## config.mk

```make
export PLATFORM = asap7
export DESIGN_NAME = wavetable_voice_reader
export DESIGN_NICKNAME = d
export VERILOG_FILES = /design/src/rtl/wavetable_pkg.sv /design/src/rtl/wavetable_interp.sv /design/src/rtl/wavetable_voice_reader.sv
export SDC_FILE = /design/constraint.sdc
export NUM_CORES = 1
export LEC_CHECK = 0
export ABC_AREA = 1
export BUFFER_PORTS_ARGS = -buffer_cell BUFx2_ASAP7_75t_R
export CAP_MARGIN = 20
export CORE_AREA = 2 2 33.3 33.5
export CORNER = TC
export DETAILED_ROUTE_END_ITERATION = 6
export DIE_AREA = 0 0 35.3 35.5
export GPL_TIMING_DRIVEN = 0
export PLACE_DENSITY = 0.58
export SLEW_MARGIN = 15
export SYNTH_ARGS = -nofsm -noshare
export SYNTH_HDL_FRONTEND = slang
export SYNTH_SLANG_ARGS = --single-unit
```

## constraint.sdc

```tcl
# times in ps, capacitances in fF
create_clock -name clk -period 1599 [get_ports clk]
set_clock_uncertainty 5 [all_clocks]
set_input_delay 0 -clock clk [delete_from_list [all_inputs] [get_ports clk]]
set_output_delay 0 -clock clk [all_outputs]
set_load 3 [all_outputs]
```

## src/rtl/wavetable_pkg.sv

```systemverilog
// Shared parameters, FSM encoding and helpers for the eight-voice wavetable reader.
package wavetable_pkg;

  localparam int unsigned NUM_VOICES     = 8;
  localparam int unsigned NUM_TABLES     = 10;
  localparam int unsigned TABLE_LEN_LOG2 = 6;
  localparam int unsigned ROM_ADDR_W     = 10;
  localparam int unsigned ACC_W          = 24;
  localparam int unsigned VOICE_W        = $clog2(NUM_VOICES);
  localparam int unsigned TABLE_W        = 4;
  localparam int unsigned INC_W          = 16;
  localparam int unsigned SAMPLE_W       = 8;
  localparam int unsigned FRAC_W         = 8;

  localparam logic [SAMPLE_W-1:0] SAMPLE_MID = 8'h80;

  typedef enum logic [1:0] {
    IDLE = 2'd0,
    RD0  = 2'd1,
    RD1  = 2'd2,
    LAT  = 2'd3
  } state_e;

  typedef struct packed {
    logic               en;
    logic [TABLE_W-1:0] tbl;
    logic [INC_W-1:0]   inc;
  } voice_cfg_t;

  // Out-of-range table selects alias onto table 0.
  function automatic logic [TABLE_W-1:0] clamp_table(input logic [TABLE_W-1:0] t);
    return (32'(t) < NUM_TABLES) ? t : '0;
  endfunction

  function automatic logic [ROM_ADDR_W-1:0] table_addr(input logic [TABLE_W-1:0]        tbl,
                                                       input logic [TABLE_LEN_LOG2-1:0] idx);
    return ROM_ADDR_W'({tbl, idx});
  endfunction

endpackage

```

## src/rtl/wavetable_interp.sv

```systemverilog
// Linear interpolation between two adjacent unsigned table entries.
module wavetable_interp
  import wavetable_pkg::*;
(
  input  logic [SAMPLE_W-1:0] s0,
  input  logic [SAMPLE_W-1:0] s1,
  input  logic [FRAC_W-1:0]   frac,
  output logic [SAMPLE_W-1:0] sample_c
);

  localparam int unsigned PROD_W = SAMPLE_W + FRAC_W + 1;

  logic signed [SAMPLE_W:0] diff_c;
  logic signed [PROD_W-1:0] prod_c;
  logic signed [SAMPLE_W:0] delta_c;

  // Floor division by 256 via arithmetic shift keeps the result inside [min(s0,s1), max(s0,s1)].
  always_comb begin
    diff_c   = $signed({1'b0, s1}) - $signed({1'b0, s0});
    prod_c   = PROD_W'(diff_c) * PROD_W'($signed({1'b0, frac}));
    delta_c  = (SAMPLE_W + 1)'(prod_c >>> FRAC_W);
    sample_c = SAMPLE_W'($signed({1'b0, s0}) + delta_c);
  end

endmodule

```

## src/rtl/wavetable_voice_reader.sv

```systemverilog
// Eight-voice wavetable reader: per tick, fetches two ROM entries per voice and emits one interpolated sample each.
module wavetable_voice_reader
  import wavetable_pkg::*;
(
  input  logic                  clk,
  input  logic                  rst_n,
  input  logic                  tick,
  input  logic                  cfg_we,
  input  logic [VOICE_W-1:0]    cfg_voice,
  input  logic                  cfg_en,
  input  logic [TABLE_W-1:0]    cfg_table,
  input  logic [INC_W-1:0]      cfg_inc,
  output logic                  rom_re,
  output logic [ROM_ADDR_W-1:0] rom_addr,
  input  logic [SAMPLE_W-1:0]   rom_data,
  output logic [SAMPLE_W-1:0]   sample_out,
  output logic [VOICE_W-1:0]    sample_voice,
  output logic                  sample_valid,
  output logic                  busy,
  output logic                  frame_done,
  output logic                  overrun
);

  state_e                    state_q, state_d;
  logic [VOICE_W-1:0]        voice_q, voice_d;
  voice_cfg_t                cfg_q [NUM_VOICES];
  voice_cfg_t                cfg_d [NUM_VOICES];
  logic [ACC_W-1:0]          acc_q [NUM_VOICES];
  logic [ACC_W-1:0]          acc_d [NUM_VOICES];
  logic [SAMPLE_W-1:0]       s0_q, s0_d;
  logic [SAMPLE_W-1:0]       sample_out_q, sample_out_d;
  logic [VOICE_W-1:0]        sample_voice_q, sample_voice_d;
  logic                      sample_valid_q, sample_valid_d;
  logic                      busy_q, busy_d;
  logic                      frame_done_q, frame_done_d;
  logic                      overrun_q, overrun_d;
  logic                      rom_re_q, rom_re_d;
  logic [ROM_ADDR_W-1:0]     rom_addr_q, rom_addr_d;
  logic [FRAC_W-1:0]         frac_c;
  logic [SAMPLE_W-1:0]       interp_c;
  logic [TABLE_LEN_LOG2-1:0] rd_idx_c;

  assign frac_c = acc_q[voice_q][ACC_W-TABLE_LEN_LOG2-1 -: FRAC_W];

  wavetable_interp u_interp (
    .s0       (s0_q),
    .s1       (rom_data),
    .frac     (frac_c),
    .sample_c (interp_c)
  );

  always_comb begin
    state_d        = state_q;
    voice_d        = voice_q;
    cfg_d          = cfg_q;
    acc_d          = acc_q;
    s0_d           = s0_q;
    sample_out_d   = sample_out_q;
    sample_voice_d = sample_voice_q;
    sample_valid_d = 1'b0;
    frame_done_d   = 1'b0;
    overrun_d      = overrun_q;
    rom_re_d       = 1'b0;
    rom_addr_d     = '0;
    rd_idx_c       = '0;

    unique case (state_q)
      IDLE: begin
        if (tick) begin
          state_d = RD0;
          voice_d = '0;
        end
      end
      RD0: state_d = RD1;
      RD1: begin
        state_d = LAT;
        s0_d    = rom_data;
      end
      LAT: begin
        sample_valid_d = 1'b1;
        sample_voice_d = voice_q;
        if (cfg_q[voice_q].en) begin
          sample_out_d   = interp_c;
          acc_d[voice_q] = acc_q[voice_q] + ACC_W'(cfg_q[voice_q].inc);
        end else begin
          sample_out_d = SAMPLE_MID;
        end
        if (voice_q == VOICE_W'(NUM_VOICES - 1)) begin
          state_d      = IDLE;
          frame_done_d = 1'b1;
        end else begin
          state_d = RD0;
          voice_d = VOICE_W'(voice_q + 1'b1);
        end
      end
      default: state_d = IDLE;
    endcase

    if (tick && (state_q != IDLE)) begin
      overrun_d = 1'b1;
    end

    // A config write overrides the LAT phase update of the same voice.
    if (cfg_we) begin
      cfg_d[cfg_voice] = '{en: cfg_en, tbl: clamp_table(cfg_table), inc: cfg_inc};
      acc_d[cfg_voice] = '0;
    end

    // ROM request is registered, so it is derived from the state being entered.
    rd_idx_c = acc_d[voice_d][ACC_W-1 -: TABLE_LEN_LOG2];
    if (cfg_d[voice_d].en && ((state_d == RD0) || (state_d == RD1))) begin
      rom_re_d   = 1'b1;
      rom_addr_d = table_addr(cfg_d[voice_d].tbl,
                              (state_d == RD1) ? TABLE_LEN_LOG2'(rd_idx_c + 1'b1) : rd_idx_c);
    end
  end

  assign busy_d = (state_d != IDLE);

  always_ff @(posedge clk or negedge rst_n) begin
    if (!rst_n) begin
      state_q        <= IDLE;
      voice_q        <= '0;
      cfg_q          <= '{default: '0};
      acc_q          <= '{default: '0};
      s0_q           <= '0;
      sample_out_q   <= SAMPLE_MID;
      sample_voice_q <= '0;
      sample_valid_q <= 1'b0;
      busy_q         <= 1'b0;
      frame_done_q   <= 1'b0;
      overrun_q      <= 1'b0;
      rom_re_q       <= 1'b0;
      rom_addr_q     <= '0;
    end else begin
      state_q        <= state_d;
      voice_q        <= voice_d;
      cfg_q          <= cfg_d;
      acc_q          <= acc_d;
      s0_q           <= s0_d;
      sample_out_q   <= sample_out_d;
      sample_voice_q <= sample_voice_d;
      sample_valid_q <= sample_valid_d;
      busy_q         <= busy_d;
      frame_done_q   <= frame_done_d;
      overrun_q      <= overrun_d;
      rom_re_q       <= rom_re_d;
      rom_addr_q     <= rom_addr_d;
    end
  end

  assign rom_re       = rom_re_q;
  assign rom_addr     = rom_addr_q;
  assign sample_out   = sample_out_q;
  assign sample_voice = sample_voice_q;
  assign sample_valid = sample_valid_q;
  assign busy         = busy_q;
  assign frame_done   = frame_done_q;
  assign overrun      = overrun_q;

endmodule

```

==> flow_summary.toml, run 1 <==
[logic_synthesis]
synth.distinct_cells = 45
synth-seq-area-share_pct = 39.1
synth-seq-cells = 399
synth_flop_cell = "DFFASRHQNx1"
async_flop_share_pct = 100
synth_top_cell_area_share_pct = 39.1
synth.largest_area_cell = "DFFASRHQNx1"
synth_area_leaders = "DFFASRHQNx1 (39%), AO21x1 (11%), NOR2x1 (8.1%), AOI21x1 (7.7%), OAI21x1 (4.9%)"
synthCells = 2887
syn-cell-area_um2 = 387
avgSynthCellArea_um2 = 0.134
yosys_warnings = 1

[setup_path]
critPathKind = "register to register"
cp_max_fo = 10
crit_buf_inv = 9
start_kind = "register"
critical_path.startpoint = "voice_q[0]$_DFF_PN0_"
arrival_ps = 1159
critPathTopFamily = "compound AO/OA/AOI/OAI gates"
end_kind = "register"
cp_slowest_stage_delay_ps = 76
crit_required_ps = 1673
reg2reg_from = "voice_q[0]$_DFF_PN0_"
critPathSlowestCell = "DFFASRHQNx1"
crit_top_cell = "OAI21x1"

[placement]
dp_cells = 3642
dp_hpwl_mm = 7.92
port_buffers = 60
gp_congestion = 0.591

[layout]
seq_area_um2 = 151
final_cells = 3882
drive_above_1_share_pct = 23.0
multi_input_area_um2 = 205
synthToLayoutAreaGrowth_pct = 14.9
diodes = 0
nFillCells = 5268
num-nets-final = 3661

[routing]
postRouteAntennaNets = 0
first_pass_iters = 5
drc = 0
routedWlPerCell_um = 2.91
routed_wl_mm = 11.3
vias = 29600
drt_iter0_markers = 591
viasPerCell = 7.61

[worst_hold_path]
hold_class = "input pin to register"
hp-start = "cfg_inc[13]"

[timing]
rsz0062_at_grt = "false"
slew_violations = 0
fin_tns_setup_ps = 0
min_period_ps = 1085
tightest_slew_ps = 239
period_share_pct = 67.8
hold_viol_final = 0
fmax_mhz = 922
setup_viol = 0
slew_headroom_pct = 25.3

[clock_network]
clk_path_buf_depth = 3
h-tree-depth = 1
cts.sinks = 399
clk_latency_ps = 101
root_buffer = "BUFx8"
cts_setup_buffers = 0
tritoncts = "built"
clk_pin_slew_worst_paths_ps = 18
cts-buffers-inserted = 25

[grt]
grt_max_degree = 79
grt_remaining_overflow = 0
grt_pass1_wl_mm = 16.2
grt_use_total_pct = 10.5
first_global_vias = 25500

[die]
io_pins = 62
die_w_um = 35.3
core_area_um2 = 978
die_area_mm2 = 0.00125
die_h_um = 35.5
rows = 116
initial_utilization_pct = 39.6

[job]
maxCapViolations = 0

[outcome]
outcome = "finished clean"
## flip-flops by register name, summed over array words and instances (netlist names)
register      flops
sample_out        8
rom_re            1
busy              1
sample_voice      3
state_q           2
acc_q           192
voice_q           3
overrun           1
sample_valid      1
cfg_q           168
frame_done        1
s0_q              8
rom_addr         10
## cell usage in the layout (no fill, tap or decap), types with 22 or more instances in the layout
master | synthesis | final
XOR2x2 | 63 | 63
DFFASRHQNx1 | 399 | 399
OR3x1 | 22 | 22
NAND2x1 | 133 | 133
AND3x1 | 22 | 22
AND2x2 | 102 | 102
OA21x2 | 91 | 91
NOR2x1 | 358 | 358
OAI21x1 | 164 | 164
INVx1 | 350 | 350
AOI21x1 | 257 | 257
BUFx16f | 0 | 22
OR2x2 | 23 | 23
NAND3x1 | 36 | 36
BUFx2 | 147 | 405
TIEHIx1 | 1 | 399
AO21x1 | 507 | 507
FAx1 | 51 | 51
## cells in the mapped netlist (3+ instances only)
cell type    count
BUFx4f           5
OAI22x1          7
BUFx12f          4
AOI221x1        10
NOR3x1           5
AND2x2         102
AO221x1         14
OA21x2          91
MAJx2            3
XOR2x2          63
DFFASRHQNx1    399
AOI22x1          8
NAND3x1         36
NOR2x1         358
OA22x2           4
NAND2x1        133
BUFx3           15
XNOR2x2         18
BUFx6f           7
OR3x1           22
INVx1          350
OAI21x1        164
NOR2x2          12
FAx1            51
AO32x1           8
NAND2x2          5
AO21x1         507
AND3x1          22
AO22x1          11
OA211x2          7
OR2x2           23
BUFx2          147
INVx2            4
AOI21x1        257
## timing repair
item | in CTS | in global routing
endpoints found under the hold margin | 376 | 0
resized for setup | 0 | 0
hold buffers | 196 | 0
## worst register-to-register path, delay by kind of cell, from the launching register on
family	cells	stage delay, ps
adder cells (fa/ha/maj)	1	33
AND/OR/NAND/NOR	12	251
AO/OA/AOI/OAI	13	361
flip-flops	1	76
buffers and inverters	9	340
## final timing paths
kind	end	slack [ps]	depth (start not counted)
worst max-delay path	rom_addr[5]$_DFF_PN0_	514	35
worst max register to register	rom_addr[5]$_DFF_PN0_	514	35
worst min-delay path	cfg_q[55]$_DFF_PN0_	6	6
max in group asynchronous	cfg_q[27]$_DFF_PN0_	1278	11
min in group asynchronous	sample_out[6]$_DFFE_PN0P_	23	8
worst min register to register	sample_out[0]$_DFFE_PN0P_	52	1
## area by class of cell
| type | instances | area share, % |
|---|---|---|
| sequential | 399 | 34.0 |
| clock inverter | 9 | 0.285 |
| clock buffer | 35 | 2.06 |
| timing repair buffer | 262 | 4.81 |
| tie | 399 | 3.92 |
| multi-input combinational | 1951 | 46.1 |
| buffer | 179 | 3.32 |
| tap | 291 | 1.91 |
| inverter | 357 | 3.56 |
## cell families after synthesis
group,synth area share (%)
other cells,0.0113
xor+xnor,3.36
simple gates,17.6
fa+ha+maj,2.79
flops,39.1
buf+inv,7.91
compound gates,29.3
## layer usage
layer | global-route usage [%] | up-vias | wire [um]
M1 | - | 10300 | -
M2 | 25.8 | 17300 | 4380
M3 | 22.4 | 1813 | 5730
M4 | 1.58 | 144 | 1020
M5 | 1.05 | 8 | 162
M6 | 0 | 4 | 3
M7 | 0 | - | 1
## metrics by stage
stage / area, um2 / util (%) / setup slack, ps / hold slack (ps)
finish: 445 / 45.5 / 514 / 5.68
global route: 445 / 45.5 / 484 / 2.75
floorplan: 404 / - / 688 / -31.7
CTS: 445 / 45.5 / 536 / 0.427
global placement: 417 / 42.7 / 536 / 20.8
detailed placement: 420 / 43.0 / 537 / -2.24
Power of run 1 is left out: the tool's default activity adds up to more than one toggle a clock period on the data nets, which glitch-free logic cannot reach.
==> inputs of run 2 (changes only) <==
--- a/config.mk
+++ b/config.mk
@@ -13,7 +13,7 @@
 export DETAILED_ROUTE_END_ITERATION = 6
 export DIE_AREA = 0 0 35.3 35.5
 export GPL_TIMING_DRIVEN = 0
-export PLACE_DENSITY = 0.58
+export PLACE_DENSITY = 0.6
 export SLEW_MARGIN = 15
 export SYNTH_ARGS = -nofsm -noshare
 export SYNTH_HDL_FRONTEND = slang
==> constraint.sdc (replaced) <==
# times in ps, capacitances in fF
create_clock -name clk -period 990 [get_ports clk]
set_clock_uncertainty 5 [all_clocks]
set_input_delay 0 -clock clk [delete_from_list [all_inputs] [get_ports clk]]
set_output_delay 0 -clock clk [all_outputs]
set_load 3 [all_outputs]
==> run 2 against run 1 <==
Against the previous run: critical path depth decreased by 2; sequential cell count unchanged; routed wire length is 1.3% lower; largest cell class unchanged.
==> flow_summary.toml, run 2 (synthesized netlist as in run 1, its figures left out) <==
[outcome]
outcome = "finished clean"

[timing]
rsz0062_at_grt = "true"
period_share_pct = 96.9
hold_viol_final = 0
slew_violations = 0
fin_tns_setup_ps = 0
min_period_ps = 959
slew_headroom_pct = 38.9
tightest_slew_ps = 196
setup_viol = 0
fmax_mhz = 1040

[clock_network]
cts-buffers-inserted = 24
tritoncts = "built"
clk_pin_slew_worst_paths_ps = 21
clk_latency_ps = 107
clk_path_buf_depth = 3
cts.sinks = 399
root_buffer = "BUFx8"
h-tree-depth = 1

[placement]
placed_area_um2 = 420
port_buffers = 60
gp_congestion = 0.600
dp_hpwl_mm = 7.84

[die]
die_w_um = 35.3
rows = 116
core_area_um2 = 978
die_area_mm2 = 0.00125
initial_utilization_pct = 39.6
io_pins = 62
die_h_um = 35.5

[routing]
first_pass_iters = 4
drc = 0
top_layer_used = "M5"
drt_iter0_markers = 642
viasPerCell = 7.51
postRouteAntennaNets = 0
routedLengthm2_mm = 4.21
routedWlPerCell_um = 2.85
routed_wl_mm = 11.1
vias = 29300
route.m3.wl_mm = 5.67
wl_m4_mm = 1.05

[setup_path]
critPathSlowestCell = "DFFASRHQNx1"
crit_buf_inv = 11
cp_slowest_stage_delay_ps = 66
crit_required_ps = 1059
critPathTopFamily = "buffers and inverters"
critPathKind = "register to register"
r2r_cells = 33
r2r_slack_ps = 31
end_kind = "register"
crit_cells = 33
cp_max_fo = 10
start_kind = "register"
arrival_ps = 1028

[worst_hold_path]
hold_class = "input pin to register"
min_path_cells = 7

[layout]
largest_reg_flops = 192
seq_area_um2 = 151
synthToLayoutAreaGrowth_pct = 15.8
stdcell_area_um2 = 448
final_cell_mix = "AO21x1 (507), DFFASRHQNx1 (399), TIEHIx1 (399)"
diodes = 0
regMostFlops = "acc_q"
final_common_cell = "AO21x1"
multi_input_area_um2 = 206
nFillCells = 5311
num-nets-final = 3683
drive_above_1_share_pct = 23.9

[job]
maxCapViolations = 0

[grt]
grt_use_total_pct = 10.4
first_global_vias = 25600
grt_pass1_wl_mm = 16.1
grt_max_degree = 79
grt_remaining_overflow = 0
run 2: final cells by class:
class                      instances  share of cell area, %
buffer                           171                   3.27
multi-input combinational       1951                   45.9
timing repair buffer             293                   5.39
tie                              399                   3.90
clock buffer                      33                   1.98
inverter                         357                   3.55
clock inverter                    11                  0.335
sequential                       399                   33.8
tap                              291                   1.89
run 2: path summary, 6_finish.rpt:
check / from / endpoint
setup / recovery: voice_q[0]$_DFF_PN0_ / sample_out[7]$_DFFE_PN1P_
hold / removal: cfg_inc[7] / cfg_q[70]$_DFF_PN0_
setup reg to reg: voice_q[0]$_DFF_PN0_ / sample_out[7]$_DFFE_PN1P_
hold reg to reg: acc_q[3]$_DFF_PN0_ / acc_q[3]$_DFF_PN0_
max in group asynchronous: rst_n / cfg_q[5]$_DFF_PN0_
min in group asynchronous: rst_n / acc_q[113]$_DFF_PN0_
run 2: layer usage:
| layer | up-vias | track usage [%] |
|---|---|---|
| M1 | 10300 | - |
| M2 | 17000 | 25.3 |
| M3 | 1831 | 22.2 |
| M4 | 138 | 1.69 |
| M5 | 0 | 1.25 |
| M6 | 0 | 0 |
| M7 | - | 0 |
run 2: stage by stage:
stage | std cells | hold slack, ps | utilization, % | setup WS, ps
final | 3905 | 4.73 | 45.8 | 31.2
after global routing | 3905 | 1.41 | 45.8 | -7.30
after CTS | 3890 | 0.454 | 45.6 | 1.78
after detailed placement | 3641 | 4.47 | 42.9 | -54.6
after global placement | 3636 | 21.9 | 42.7 | -50.0
after floorplan | 3285 | -31.7 | - | 78.7
run 2: worst register-to-register path: cells and delay by family (launching register included):
family                     cells  stage delay, ps
AOI/OAI and AO/OA              8             170
DFF                            1              66
adders and majority gates      3             149
and+or+nand+nor                9             193
buffers and inverters         11             264
xor gates and xnor gates       2              81
run 2: what timing repair did:
action | CTS | global route
pin swaps | 8 | 22
setup endpoints to repair | 14 | 16
hold buffers | 198 | 0
setup buffers | 11 | 19
endpoints found under the hold margin | 390 | 0
Power of run 2 is left out for the same reason.
==> inputs of run 3 (changes only) <==
--- a/config.mk
+++ b/config.mk
@@ -6,7 +6,7 @@
 export NUM_CORES = 1
 export LEC_CHECK = 0
 export ABC_AREA = 1
-export BUFFER_PORTS_ARGS = -buffer_cell BUFx2_ASAP7_75t_R
+export BUFFER_PORTS_ARGS = -buffer_cell BUFx4_ASAP7_75t_R
 export CAP_MARGIN = 20
 export CORE_AREA = 2 2 33.3 33.5
 export CORNER = TC
==> run 3 against run 2 <==
Against the previous run: sequential share of layout area decreased by 0.098 points; critical path depth decreased by 2; die area unchanged; maximum frequency decreased by 0.15%; critical endpoint is now rom_addr[5]$_DFF_PN0_.
==> flow_summary.toml, run 3 (synthesized netlist as in run 1, its figures left out) <==
[outcome]
outcome = "finished clean"

[setup_path]
critPathKind = "register to register"
r2r_cells = 31
arrival_ps = 1037
critPathSlowestCell = "DFFASRHQNx1"
crit_buf_inv = 8
crit_cells = 31
crit_required_ps = 1067
cp_max_fo = 10
critPathTopFamily = "buffers and inverters"
end_kind = "register"
start_kind = "register"
crit_top_cell = "OAI21x1"
cp_slowest_stage_delay_ps = 72

[timing]
period_share_pct = 97.0
setup_viol = 0
rsz0062_at_grt = "true"
tightest_slew_ps = 274
slew_headroom_pct = 14.4
slew_violations = 0
fin_tns_setup_ps = 0
hold-worst-slack_ps = 5.94
hold_viol_final = 0
min_period_ps = 960
fmax_mhz = 1040

[grt]
grt_remaining_overflow = 0
grt_pass1_wl_mm = 15.9
first_global_vias = 25400
grt_use_total_pct = 10.3
grt_max_degree = 105

[placement]
gp_congestion = 0.598
placed_area_um2 = 421
dp_hpwl_mm = 7.79
port_buffers = 60

[die]
rows = 116
io_pins = 62
die_w_um = 35.3
core_area_um2 = 978
initial_utilization_pct = 39.6
die_h_um = 35.5
die_area_mm2 = 0.00125

[clock_network]
cts-buffers-inserted = 25
h-tree-depth = 1
clk_path_buf_depth = 3
cts.sinks = 399
root_buffer = "BUFx8"
clk_pin_slew_worst_paths_ps = 17
tritoncts = "built"
clk_latency_ps = 104

[layout]
final_common_cell = "AO21x1"
diodes = 0
largest_reg_flops = 192
regMostFlops = "acc_q"
num-nets-final = 3676
final_cell_mix = "AO21x1 (507), DFFASRHQNx1 (399), TIEHIx1 (399)"
drive_above_1_share_pct = 23.8
stdcell_area_um2 = 449
synthToLayoutAreaGrowth_pct = 16.1

[routing]
first_pass_iters = 6
postRouteAntennaNets = 0
routed_wl_mm = 11.1
drc = 0
route.m3.wl_mm = 5.63
vias = 29300
routedLengthm2_mm = 4.21
viasPerCell = 7.52
wl_m4_mm = 1.04
drt_iter0_markers = 655
top_layer_used = "M5"
routedWlPerCell_um = 2.84

[worst_hold_path]
hold_class = "input pin to register"
min_path_cells = 6

[job]
maxCapViolations = 0
## run 3: cell count changes in the layout (fill, tap and decap cells not counted), moves of 2 or more
cell and change:
INVx5 +2, BUFx3 -2, BUFx4 +59, BUFx2 -63, BUFx8 -7, BUFx16f +3
INVx6 -2
## run 3: metrics by stage
stage / util, % / instances / setup slack, ps
finish: 46.0 / 3898 / 29.7
detailed placement: 43.1 / 3640 / -62.3
global route: 46.0 / 3898 / -3.52
global placement: 42.9 / 3636 / -52.6
CTS: 45.6 / 3874 / 2.40
floorplan: - / 3285 / 78.7
## run 3: worst min-delay path, cell delays in order
cell    delay, ps
BUFx2          16
BUFx2          18
BUFx2          18
BUFx4          25
BUFx2          26
AO21x1         24
## run 3: repair_timing
action / 4_1_cts / 5_1_grt
setup buffers: 7 / 22
cloned: 0 / 0
endpoints found under the setup margin: 15 / 16
resized for setup: 11 / 29
pin swaps: 7 / 21
hold buffers: 187 / 3
endpoints found under the hold margin: 387 / 11
## run 3: worst paths after layout
path | startpoint | end | slack, ps
worst min-delay path | cfg_inc[15] | cfg_q[120]$_DFF_PN0_ | 6
max in group asynchronous | rst_n | cfg_q[27]$_DFF_PN0_ | 692
worst min register to register | acc_q[3]$_DFF_PN0_ | acc_q[3]$_DFF_PN0_ | 52
worst max-delay path | voice_q[2]$_DFF_PN0_ | rom_addr[5]$_DFF_PN0_ | 30
min in group asynchronous | rst_n | overrun$_DFFE_PN0P_ | 17
worst max register to register | voice_q[2]$_DFF_PN0_ | rom_addr[5]$_DFF_PN0_ | 30
## run 3: metal layers
metal  track usage (%)  vias to the layer above
M7                   0                        -
M6                   0                        0
M5                1.13                        0
M4                1.52                      125
M3                21.8                     1848
M2                25.3                    17000
M1                   -                    10300
## run 3: final cells by class
class	count	area, um2
inverters	357	15.9
clock buffers	32	8.75
multi-input cells	1951	206
well taps	291	8.49
tie cells	399	17.5
repair buffers	285	25.2
clock inverters	13	1.79
flip-flops and latches	399	151
plain buffers	171	14.7
fillers	5260	528
Power of run 3 is left out for the same reason.
